File: config.mk
export PLATFORM = ihp-sg13g2
export DESIGN_NAME = slr_crossing_fifo
export DESIGN_NICKNAME = d
export VERILOG_FILES = /design/src/rtl/slr_crossing_fifo.sv
export SDC_FILE = /design/constraint.sdc
export NUM_CORES = 1
export LEC_CHECK = 0
export BUFFER_PORTS_ARGS = -buffer_cell sg13g2_buf_1
export CAP_MARGIN = 20
export CORE_MARGIN = 22
export CORE_UTILIZATION = 45
export CTS_CLUSTER_DIAMETER = 40
export DETAILED_ROUTE_END_ITERATION = 8
export PLACE_DENSITY = 0.72
export SLEW_MARGIN = 20
export SYNTH_ARGS = -nofsm -noshare
export SYNTH_HDL_FRONTEND = slang
export SYNTH_SLANG_ARGS = --single-unit
export TNS_END_PERCENT = 50
File: constraint.sdc
create_clock -name clock -period 1.7 [get_ports clock]
set_input_delay 0.17 -clock clock [delete_from_list [all_inputs] [get_ports clock]]
set_output_delay 0.17 -clock clock [all_outputs]
set_load 0.02 [all_outputs]
File: src/rtl/slr_crossing_fifo.sv
// Parametrised FWFT synchronous FIFO for inter-SLR valid/ready crossings.
// Define SLR_FIFO_REG_READY_EN for a registered enq_ready with AF_MARGIN skid entries.
module slr_crossing_fifo #(
  parameter int DATA_W    = 32,
  parameter int DEPTH     = 8,
  parameter int AF_MARGIN = 2
) (
  input  logic                       clock,
  input  logic                       reset,
  input  logic                       flush,
  input  logic                       enq_valid,
  output logic                       enq_ready,
  input  logic [DATA_W-1:0]          enq_bits,
  output logic                       deq_valid,
  input  logic                       deq_ready,
  output logic [DATA_W-1:0]          deq_bits,
  output logic [$clog2(DEPTH):0]     count,
  output logic                       overflow
);

  localparam int PTR_W = $clog2(DEPTH);
  localparam int CNT_W = PTR_W + 1;
  localparam logic [CNT_W-1:0] FULL_CNT = CNT_W'(DEPTH);

  if ((DEPTH < 4) || ((1 << PTR_W) != DEPTH)) begin : g_depth_chk
    $error("slr_crossing_fifo: DEPTH must be a power of two >= 4");
  end
  if ((AF_MARGIN < 1) || (AF_MARGIN > DEPTH - 2)) begin : g_margin_chk
    $error("slr_crossing_fifo: AF_MARGIN must be in 1..DEPTH-2");
  end

  logic [DATA_W-1:0] mem [DEPTH];
  logic [PTR_W-1:0]  wr_ptr;
  logic [PTR_W-1:0]  rd_ptr;
  logic [CNT_W-1:0]  count_q;
  logic [CNT_W-1:0]  count_nxt;
  logic              overflow_q;
  logic              full;
  logic              empty;
  logic              enq_fire;
  logic              deq_fire;

  // Acceptance uses true occupancy so beats in flight behind a registered ready survive.
  always_comb begin
    full      = (count_q == FULL_CNT);
    empty     = (count_q == '0);
    enq_fire  = enq_valid && !full && !flush;
    deq_fire  = deq_ready && !empty && !flush;
    count_nxt = count_q;
    if (flush) begin
      count_nxt = '0;
    end else begin
      count_nxt = count_q + CNT_W'(enq_fire) - CNT_W'(deq_fire);
    end
  end

  always_ff @(posedge clock) begin
    if (!reset) begin
      wr_ptr     <= '0;
      rd_ptr     <= '0;
      count_q    <= '0;
      overflow_q <= 1'b0;
    end else if (flush) begin
      wr_ptr  <= '0;
      rd_ptr  <= '0;
      count_q <= '0;
    end else begin
      if (enq_fire) wr_ptr <= wr_ptr + 1'b1;
      if (deq_fire) rd_ptr <= rd_ptr + 1'b1;
      count_q <= count_nxt;
      // No full-bypass: a beat offered while full is lost even if the head leaves.
      if (enq_valid && full) overflow_q <= 1'b1;
    end
  end

  // Storage carries data only and is never reset.
  always_ff @(posedge clock) begin
    if (reset && enq_fire) mem[wr_ptr] <= enq_bits;
  end

  assign deq_valid = !empty;
  assign deq_bits  = empty ? '0 : mem[rd_ptr];
  assign count     = count_q;
  assign overflow  = overflow_q;

`ifdef SLR_FIFO_REG_READY_EN
  logic enq_ready_q;

  // Looks at next occupancy so ready drops on the same edge the threshold is reached.
  always_ff @(posedge clock) begin
    if (!reset) begin
      enq_ready_q <= 1'b1;
    end else if (flush) begin
      enq_ready_q <= 1'b1;
    end else begin
      enq_ready_q <= (count_nxt < CNT_W'(DEPTH - AF_MARGIN));
    end
  end

  assign enq_ready = enq_ready_q;
`else
  assign enq_ready = !full;
`endif

endmodule
* After elaboration in Yosys (flattened, before gate mapping)
Memories as Yosys holds them, arrays and structs flattened. A register that Yosys moved wholly into a read port is not among the register bits.
Cells that the tools add are included.
** Cells by class
- Bitwise operators :: 2
- $add $sub $neg :: 4
- Multiplexer cells :: 5
- Reduce and logical (&&, ||, !) cells :: 12
- Eq/ne operators :: 1
** Operators with widths (number)
- $mux 32 :: 1
- $add 3x1->3 const B :: 2
- $logic_and 1x1->1 :: 6
- $mux 3 :: 2
- $add 4x1->4 :: 1
- $eq 4x4->1 const B :: 1
- $logic_not 4->1 :: 1
- $sub 4x1->4 :: 1
- $logic_not 1->1 :: 3
- $mux 1 :: 2
- $not 1->1 :: 2
- $reduce_and 2->1 :: 1
- $reduce_or 2->1 :: 1
** Word-level totals
- Output and inout port bits :: 39
- Bits in registers :: 11
- Memories kept :: 1
- RAM bits :: 256
** Memory list
- mem :: depth 8, width 32, rd ports 1, clocked after Yosys merged registers in 1, wr ports 1, line 32 : logic [DATA_W-1:0] mem [DEPTH];

* Depth between registers and ports, before layout
Gate-level depths: netlist of the first run.
- Word-level depth :: 7
- Depth in mapped cells :: 8
- Depth with buffers taken out :: 6

* Least setup slack after synthesis of the first run
OpenSTA, ideal clock, no wires.
- Path type :: reg-to-reg
- From :: reg count_q[1], in the netlist count[1]
- To :: mem mem[2][10]
- Arrival time :: 1.106 ns
- Buffers on the path :: 4
- Stages on the path, launching flop included :: 9
- Required time :: 1.582 ns
- Path slack :: 0.476 ns
- Library setup time :: 0.118 ns
- Clock period less this slack :: 1.224 ns
- Cell sequence :: dfrbpq_1 -> buf_8 -> nor3_1 -> a21oi_2 -> buf_8 -> nand4_1 -> buf_8 -> buf_16 -> mux2_1
** On the way
- Cells in the longest elaborated chain, start to end :: 7
** Ends and longest elaborated chain
- from (decl) :: line 35 : logic [CNT_W-1:0] count_q;
- from (signal assigned) :: line 70 : count_q <= count_nxt;
- $eq 4x4->1 :: line 45 : full = (count_q == FULL_CNT);
- $logic_not 1->1 :: line 47 : enq_fire = enq_valid && !full && !flush;
- $logic_and 1x1->1 (2 in series) :: line 47
- $logic_and 1x1->1 :: line 78 : if (reset && enq_fire) mem[wr_ptr] <= enq_bits;
- $mux 1 :: line 78
- $mux 1 (implied by the code) :: line 78
- to (decl) :: line 32
Every way passes these cells.

==> results.md, run 1 <==
- Layout area overhead: 23.89%
- Largest area contributor in the netlist: dfrbpq_1
- Unique masters post-synth: 30
- Slew HR: 0.8831
- Die area: 73310 um^2
- Seq/Total Area, Yosys: 0.5717
- Htree depth: 3
- # IOs: 76
- Synthesized area: 23140 um^2
- Worst vdd ir: 0.008197 V
- First drt pass iteration count: 4
- Startpoint Class: register
- Setup TNS Final: 0 ns
- Final setup viols: 0
- Hold WC Path Type: in -> reg
- RSZ-0062 raised after global routing: yes
- Initial antenna violation count: 0
- Largest net degree at the start of global routing: 9
- Largest stage delay, worst path: 0.25 ns
- Buffers on Ports: 75
- Area share of the largest cell type after synthesis: 0.5717
- Max Slew Vio Count: 0
- Top cell by count, worst path: buf_4
- Clock skew: 0.008172 ns
- Clock sink count: 270
- Iter 0 DRT Violations: 315
- All-Layer GR Usage: 0.06932
- Post-synth top cells: dfrbpq_1, mux2_1, mux4_1, buf_1, nand2b_1
- Area contributors post-synth: dfrbpq_1, mux2_1, mux4_1
- Hold Vio Cnt, Final: 0
- MaxCap Viol Count: 0
- Fill count: 2461
- Metal3 GRT Util: 0.1156
- Antenna viol nets, final: 0
- Crit Path Class: reg -> out
- Crit Path Max Fanout: 8
- DRT Wirelength: 38.45 mm
- Max Root-Sink Buffers: 3
- Layout cell share with drive strength beyond 1: 0.1161
- CTS tree: built
- Post-Syn Instances: 856
- Tot Pwr: 0.01812 W
- Slowest CP cell: mux4_1
- Most frequent cell after synthesis: dfrbpq_1
- FP Rows: 59
- Worst slew pin tran: 0.2930 ns
- Via count: 7320
- Buf/Inv on CP: 4
- Metal4 global-route usage: 0
- Min Tclk post-route: 1.584 ns
- Required @ worst endpoint: 1.53 ns
- Initial Util: 0.4579
- Die H: 270.8 um
- Cts hold-fix bufs: 0
- Crit-path cells: buf_4 > buf_4 > buf_8 > mux4_1 > nand2b_1 > a21oi_1 > buf_1
- Metal2 track demand over resource: 0.1669
- Metal2 WL: 20.18 mm
- Core area: 50530 um^2
- Warnings, synthesis: 1
- Avg Cell Area, Syn: 27.03 um^2
- Clk Latency, worst-skew pair: 0.33 ns
- Nets@finish: 1305
- Max-fanout violation count: 0
- Vias in the first global route: 8286
- Global-route wire length before repair: 59.25 mm
- CP endpoint kind: output pin
- Total congestion overflow: 0
- Avg WL per Cell: 29.37 um
- Root buf cell: buf_8
- Post-synth top flop: dfrbpq_1
- Number of diodes: 0
- Outcome: finished clean
- Pwr/cell area: 632.2 nW/um^2
- CP top delay family: buffers and inverters
- Die Wd: 270.8 um
- Tapcells: 0
- Final HPWL DP: 27.89 mm
- CP arrival: 1.41 ns
- Flops & latches, synth: 270
- Metal4 wire len: 425 um
- Leakage power: 1594 nW
- Placer Congestion: 0.4967
- # DRC: 0
- Achievable clock frequency: 631.1 MHz
- CTS Buf Count: 62
- DR vias/cell: 5.592
- Final Cycle Share: 0.9320
- Busiest layer in global routing: Metal2
- Clk pin slew, worst setup/hold paths: 0.02 ns
- Metal3 Routed Length: 17.83 mm
-- final cells by class --
class,count,area [um^2],area share
clock buffers,77,3101,0.1082
inverters,4,21.77,0.0007596
clock inverters,28,230.4,0.008039
flip-flops and latches,270,13230,0.4615
multi-input cells,485,8578,0.2993
tie cells,270,1960,0.06836
repair buffers,175,1546,0.05393
-- where the power goes --
group          total (W)  internal, W  switching, W
Sequential       0.00913      0.00902      0.000109
Clock            0.00830      0.00587       0.00243
Combinational   0.000689     0.000371      0.000318
Total             0.0181       0.0153       0.00285
-- what timing repair did --
item | in CTS | in global routing
pin swaps | 0 | 0
setup buffers | 0 | 4
gates cloned | 0 | 0
resized for setup | 2 | 16
endpoints found under the setup margin | 5 | 55
-- cell families (layout without fill, tap and decap cells) --
kind of cell / Yosys count / in the layout / share of synthesized area
XOR/XNOR: 6 / 6 / 0.003764
AND/OR/NAND/NOR: 116 / 116 / 0.04313
flip-flops: 270 / 270 / 0.5717
multiplexers: 320 / 320 / 0.3061
buffers and inverters: 100 / 284 / 0.05725
AO/OA/AOI/OAI: 43 / 43 / 0.01772
other: 1 / 270 / 0.0003137
-- worst register-to-register path, stage by stage (launching register included) --
cell,delay [ns]
dfrbpq_1,0.23
nor3_1,0.22
a21oi_2,0.18
buf_1,0.13
nand4_1,0.07
buf_2,0.16
buf_2,0.21
mux2_1,0.20
-- layout by cell type (no fill, tap or decap), types with 5 or more instances in the layout --
cell type / instances
tiehi: 270
buf_2: 26
mux2_1: 256
buf_4: 18
nand4_1: 5
inv_2: 13
mux4_1: 64
nand2_1: 35
a21oi_1: 36
buf_16: 59
nor2_1: 14
nand2b_1: 37
dfrbpq_1: 270
inv_1: 9
buf_8: 24
nand3_1: 7
nor2b_1: 7
inv_4: 10
buf_1: 125
-- sequential cells by signal, indices dropped and copies added, names as in the netlist, named ones only --
register and cells:
count 4, mem 256, rd_ptr 3, wr_ptr 3, overflow 1
-- metal layers --
metal | share of wire | vias to the layer above
Metal1 | - | 3955
Metal2 | 0.52 | 3297
Metal3 | 0.46 | 64
Metal4 | 0.011 | 4
Metal5 | 0.00023 | -
-- stage by stage --
stage	area (um^2)	hold WS, ns	worst slack, ns	cells	util
6_report	28660	0.08426	0.1155	1309	0.5673
2_1_floorplan	25090	0.2987	0.4761	1125	-
4_1_cts	28580	0.05581	0.004939	1305	0.5656
3_5_place_dp	25240	0.3007	0.06462	1200	0.4995
3_3_place_gp	25240	0.2948	0.1703	1200	0.4995
5_1_grt	28660	0.06288	-0.02638	1309	0.5673
-- final timing paths --
check	slack [ns]	startpoint	cells after the start	endpoint
worst max-delay path	0.12	register	7	deq_bits[15]
worst min-delay path	0.08	reset	2	overflow
worst max register to register	0.17	count[1]	7	mem[6][20]
worst min register to register	0.30	overflow	2	overflow
Note: power is estimated with default switching activity, not from simulation.
==> run 2, diff against run 1 <==
--- a/config.mk
+++ b/config.mk
@@ -5,6 +5,7 @@
 export SDC_FILE = /design/constraint.sdc
 export NUM_CORES = 1
 export LEC_CHECK = 0
+export ABC_AREA = 1
 export BUFFER_PORTS_ARGS = -buffer_cell sg13g2_buf_1
 export CAP_MARGIN = 20
 export CORE_MARGIN = 22
==> constraint.sdc (replaced) <==
create_clock -name clock -period 2 [get_ports clock]
set_input_delay 0.2 -clock clock [delete_from_list [all_inputs] [get_ports clock]]
set_output_delay 0.2 -clock clock [all_outputs]
set_load 0.02 [all_outputs]
==> results.md, run 2 <==
- MaxCap Viol Count: 0
- Seq/Total Area, Yosys: 0.5720
- Commonest non-fill, non-tap cell in the layout: o21ai_1
- Warnings, synthesis: 1
- Post-Syn Instances: 1419
- Buffers on Ports: 75
- Layout area overhead: 31.44%
- Vias in the first global route: 11030
- Clock power frac: 0.521
- # IOs: 76
- Die area: 73280 um^2
- CP endpoint kind: output pin
- Startpoint Class: register
- Achievable clock frequency: 537.6 MHz
- Root buf cell: buf_8
- Worst Hold End: mem[6][24]
- Largest net degree at the start of global routing: 17
- Cell count after placement: 1828
- Metal2 WL: 24.32 mm
- Outcome: finished, violations left
- Final Cycle Share: 0.9300
- Iter 0 DRT Violations: 574
- Postcts setup bufs: 0
- P_sw: 0.002821 W
- DRT Wirelength: 45.28 mm
- Area share of the largest cell type after synthesis: 0.5720
- Min Tclk post-route: 1.860 ns
- Area contributors post-synth: dfrbpq_1, o21ai_1, nand2_1
- Clock skew: 0.008230 ns
- Worst slew pin tran: 0.3924 ns
- R2r setup slk: 0.40 ns
- Avg Cell Area, Syn: 16.30 um^2
- Initial antenna violation count: 0
- First drt pass iteration count: 5
- Clock sink count: 270
- Post-synth top flop: dfrbpq_1
- Clk Latency, worst-skew pair: 0.39 ns
- Total congestion overflow: 0
- Metal3 Routed Length: 19.66 mm
- Crit Path Class: reg -> out
- Violated checks: fanout limit
- Clk pin slew, worst setup/hold paths: 0.02 ns
- CTS tree: built
- CP arrival: 1.66 ns
- Pwr/cell area: 573.0 nW/um^2
- Slew HR: 0.8435
- Multi-input gate area: 8274 um^2
- Antenna viol nets, final: 0
- Final Non-Filler Cells: 1949
- Largest area contributor in the netlist: dfrbpq_1
- Register area: 13230 um^2
- Fin area: 30400 um^2
- Nets@finish: 1945
- Via count: 10820
- Max reg flops: 256
- Max Slew Vio Count: 0
- Synthesized area: 23130 um^2
- Required @ worst endpoint: 1.80 ns
- Fill count: 2562
- Metal4 wire len: 1.288 mm
- Die Wd: 270.7 um
- Logic pwr share: 0.035
- DR vias/cell: 5.549
- Worst vdd ir: 0.01111 V
- Leakage power: 1478 nW
- # DRC: 0
- R2R cell count: 9
- Crit-path cells: inv_2 > buf_4 > buf_2 > buf_1 > o21ai_1 > o21ai_1 > o21ai_1 > a21oi_1 > buf_1
- Hold Vio Cnt, Final: 0
- CTS Buf Count: 76
- Tapcells: 0
- Max-fanout violation count: 1
- Hold-critical path depth: 3
- Top reg by flops: mem
- Global-route wire length before repair: 71.89 mm
- Flops & latches, synth: 270
- Unique masters post-synth: 27
- Number of diodes: 0
- Most frequent cells in the layout: o21ai_1, dfrbpq_1, tiehi, nand2_1, buf_1
- All-Layer GR Usage: 0.08157
- Die H: 270.7 um
- Htree depth: 4
- Most frequent cell after synthesis: o21ai_1
- Post-synth top cells: o21ai_1, dfrbpq_1, nand2_1, inv_1, a21oi_1
- Final HPWL DP: 32.00 mm
- Largest stage delay, worst path: 0.22 ns
- Core area: 50530 um^2
- Crit Path Max Fanout: 8
- FF-to-FF End: mem[5][12]
- Pint: 0.01460 W
- Flop pwr share: 0.445
- Min Hold Slack: 0.1339 ns
- Initial Util: 0.4577
- FP Rows: 59
- Placer Congestion: 0.5139
- Layout cell share with drive strength beyond 1: 0.08774
- Post-placement cell area: 25960 um^2
- Final setup viols: 0
- Avg WL per Cell: 23.23 um
- Max Root-Sink Buffers: 3
- Sw Share: 0.1619
- Hold WC Path Type: in -> reg
- Reg2reg start: count[2]
- Top cell by count, worst path: o21ai_1
- Slowest CP cell: dfrbpq_1
- Worst hold start: enq_bits[24]
run 2: cell count changes after synthesis, sizes merged, moves of 10 or more:
cell / delta
buf: +10
inv: +108
a22oi: +32
nand2: +236
o21ai: +386
nor2: +31
mux2: -224
mux4: -64
a21oi: +67
run 2: stage by stage:
| stage | total power (W) | util | setup WS [ns] | setup TNS [ns] |
|---|---|---|---|---|
| floorplan | 0.008208 | - | 0.7838 | 0 |
| global placement | 0.008362 | 0.5137 | 0.4216 | 0 |
| detailed placement | 0.008379 | 0.5139 | 0.3475 | 0 |
| CTS | 0.01745 | 0.6006 | -0.02019 | -0.02019 |
| global route | 0.01782 | 0.6016 | -0.02601 | -0.03283 |
| finish | 0.01742 | 0.6016 | 0.1400 | 0 |
run 2: repair_timing:
action	4_1_cts	5_1_grt
gates resized for setup	4	21
hold buffers	2	0
endpoints found under the hold margin	1	0
pin swaps	0	1
cloned	0	0
setup endpoints to repair	11	25
run 2: worst max-delay path, delay by kind of cell (launching register included):
| kind | cells | cell delay (ns) |
|---|---|---|
| AO/OA/AOI/OAI | 4 | 0.39 |
| buffers and inverters | 5 | 0.66 |
| flip-flops | 1 | 0.22 |
run 2: how the worst max path moves through the flow:
| stage | cells past startpoint | endpoint | slack [ns] |
|---|---|---|---|
| 6_report | 9 | deq_bits[9] | 0.14 |
| 3_3_place_gp | 9 | mem[6][5] | 0.42 |
| 4_1_cts | 9 | deq_bits[1] | -0.02 |
| 5_1_grt | 10 | deq_bits[14] | -0.03 |
| 2_1_floorplan | 6 | deq_bits[23] | 0.78 |
| 3_5_place_dp | 11 | mem[5][12] | 0.35 |
run 2: routing by layer:
metal,up-vias,GRT usage,part of all wire
Metal3,224,0.1295,0.43
Metal1,5728,-,-
Metal4,2,0.0004737,0.028
Metal5,-,0,0.00029
Metal2,4861,0.2043,0.54
run 2: kinds of logic after synthesis:
kind of cell / share of synthesized area
AO/OA/AOI/OAI: 0.2092
other: 0.0003138
multiplexers: 0.02511
AND/OR/NAND/NOR: 0.1213
buffers and inverters: 0.07022
flip-flops: 0.5720
XOR/XNOR: 0.001883
run 2: power by group through the flow:
| stage | Sequential, W | Clock (W) | Combinational (W) |
|---|---|---|---|
| floorplan | 0.00777 | 0 | 0.000434 |
| global placement | 0.00780 | 0 | 0.000565 |
| detailed placement | 0.00780 | 0 | 0.000578 |
| CTS | 0.00775 | 0.00911 | 0.000589 |
| global route | 0.00777 | 0.00937 | 0.000685 |
| finish | 0.00775 | 0.00907 | 0.000601 |
run 2: layout make-up:
| class | instances | area share |
|---|---|---|
| clock buffers | 97 | 0.1376 |
| clock inverters | 22 | 0.005313 |
| inverters | 112 | 0.02018 |
| multi-input cells | 930 | 0.2722 |
| flip-flops and latches | 270 | 0.4351 |
| tie cells | 270 | 0.06447 |
| repair buffers | 248 | 0.06512 |
==> run 3, diff against run 2 <==
==> constraint.sdc (replaced) <==
create_clock -name clock -period 2.42 [get_ports clock]
set_input_delay 0.242 -clock clock [delete_from_list [all_inputs] [get_ports clock]]
set_output_delay 0.242 -clock clock [all_outputs]
set_load 0.02 [all_outputs]
==> results.md, run 3 (synthesis results as in run 2) <==
- Initial antenna violation count: 0
- Clk pin slew, worst setup/hold paths: 0.03 ns
- Outcome: finished clean
- # DRC: 0
- Nets@finish: 1919
- Layout cell share with drive strength beyond 1: 0.06078
- Global-route wire length before repair: 68.84 mm
- Htree depth: 3
- Buffers on Ports: 75
- FF-to-FF End: mem[0][25]
- FP Rows: 59
- Final Cycle Share: 0.8907
- Die area: 73280 um^2
- Max reg flops: 256
- Hold Vio Cnt, Final: 0
- RSZ-0062 raised after global routing: no
- Top reg by flops: mem
- Avg WL per Cell: 22.37 um
- Metal2 WL: 22.90 mm
- Most frequent cells in the layout: o21ai_1, dfrbpq_1, tiehi, nand2_1, buf_1
- Worst Hold End: overflow
- # IOs: 76
- Final setup viols: 0
- CP endpoint kind: output pin
- Iter 0 DRT Violations: 530
- Hold WC Path Type: in -> reg
- First drt pass iteration count: 4
- Metal3 Routed Length: 19.09 mm
- Metal4 wire len: 1.034 mm
- Via count: 10640
- DRT Wirelength: 43.06 mm
- R2r setup slk: 0.61 ns
- Leakage power: 1514 nW
- Antenna viol nets, final: 0
- Final HPWL DP: 31.69 mm
- Number of diodes: 0
- Reg2reg start: count[2]
- MaxCap Viol Count: 0
- Slew HR: 0.7591
- Vias in the first global route: 10660
- Commonest non-fill, non-tap cell in the layout: o21ai_1
- Finished Core Util: 0.5810
- Placer Congestion: 0.5156
- Post-CTS Resized: 0
- Worst vdd ir: 0.01253 V
- Max Root-Sink Buffers: 3
- Clock sink count: 270
- DR vias/cell: 5.525
- Core area: 50530 um^2
- Clk Latency, worst-skew pair: 0.33 ns
- Max-fanout violation count: 0
- Initial Util: 0.4577
- Cts hold-fix bufs: 0
- Hold-critical path depth: 3
- CTS Buf Count: 64
- Root buf cell: buf_8
- Worst hold start: enq_valid
- Crit Path Max Fanout: 8
- Largest net degree at the start of global routing: 9
- Startpoint Class: register
- Max Slew Vio Count: 0
- Setup TNS Final: 0 ns
- Crit Path Class: reg -> out
- R2R cell count: 7
- Die H: 270.7 um
- Achievable clock frequency: 463.9 MHz
- Die Wd: 270.7 um
- Worst slew pin tran: 0.6040 ns
- Pwr/cell area: 447.4 nW/um^2
- Postcts setup bufs: 0
- Min Tclk post-route: 2.156 ns
- All-Layer GR Usage: 0.07732
- Tapcells: 0
- Clock skew: 0.008454 ns
- Required @ worst endpoint: 2.18 ns
- Total congestion overflow: 0
- CP arrival: 1.91 ns
- CTS tree: built
- Layout area overhead: 26.93%
- Min Hold Slack: 0.1107 ns
run 3: cell count changes in the layout (fill, tap and decap cells not counted), sizes merged:
cell	change
dlygate4sd3	-2
buf	-24
inv	+2
run 3: power breakdown:
part,total [W],switching [W],internal [W]
sequential,0.00640,0.0000714,0.00633
combinational,0.000493,0.000317,0.000176
clock,0.00624,0.00177,0.00447
total,0.0131,0.00215,0.0110
run 3: critical path, stage by stage (launching register included):
cell and delay, ns:
dfrbpq_1 0.21, buf_1 0.17, buf_1 0.22, buf_1 0.23, buf_1 0.23, mux2_1 0.21, a22oi_1 0.08, a21oi_1 0.09
buf_1 0.13
run 3: layout make-up:
| type | instances | area, um^2 |
|---|---|---|
| Clock buffer | 85 | 3377 |
| Clock inverter | 24 | 194.1 |
| Fill cell | 2622 | 21170 |
| Inverter | 112 | 611.5 |
| Multi-Input combinational cell | 930 | 8268 |
| Sequential cell | 270 | 13230 |
| Tie cell | 270 | 1960 |
| Timing Repair Buffer | 234 | 1718 |
run 3: layer usage:
| metal | up-vias | global-route usage | part of all wire |
|---|---|---|---|
| Metal5 | - | 0 | 0.00063 |
| Metal4 | 2 | 0.0002368 | 0.024 |
| Metal3 | 185 | 0.1262 | 0.44 |
| Metal2 | 4797 | 0.1895 | 0.53 |
| Metal1 | 5651 | - | - |
run 3: per-stage QoR:
stage                     worst slack, ns  cells  area (um^2)  power [W]
after floorplan                     1.162   1688        25080   0.006783
after global placement             0.5635   1816        25780   0.006914
after detailed placement           0.5316   1816        25780   0.006930
after CTS                          0.2358   1925        29360    0.01316
after global routing              0.07969   1925        29360    0.01344
final                              0.2644   1925        29360    0.01313
run 3: worst max path at each step:
stage / start / end / slack, ns
6_report: register / deq_bits[4] / 0.26
5_1_grt: register / deq_bits[6] / 0.08
2_1_floorplan: register / deq_bits[23] / 1.16
3_3_place_gp: flush / mem[0][17] / 0.56
4_1_cts: register / deq_bits[5] / 0.24
3_5_place_dp: flush / mem[0][25] / 0.53
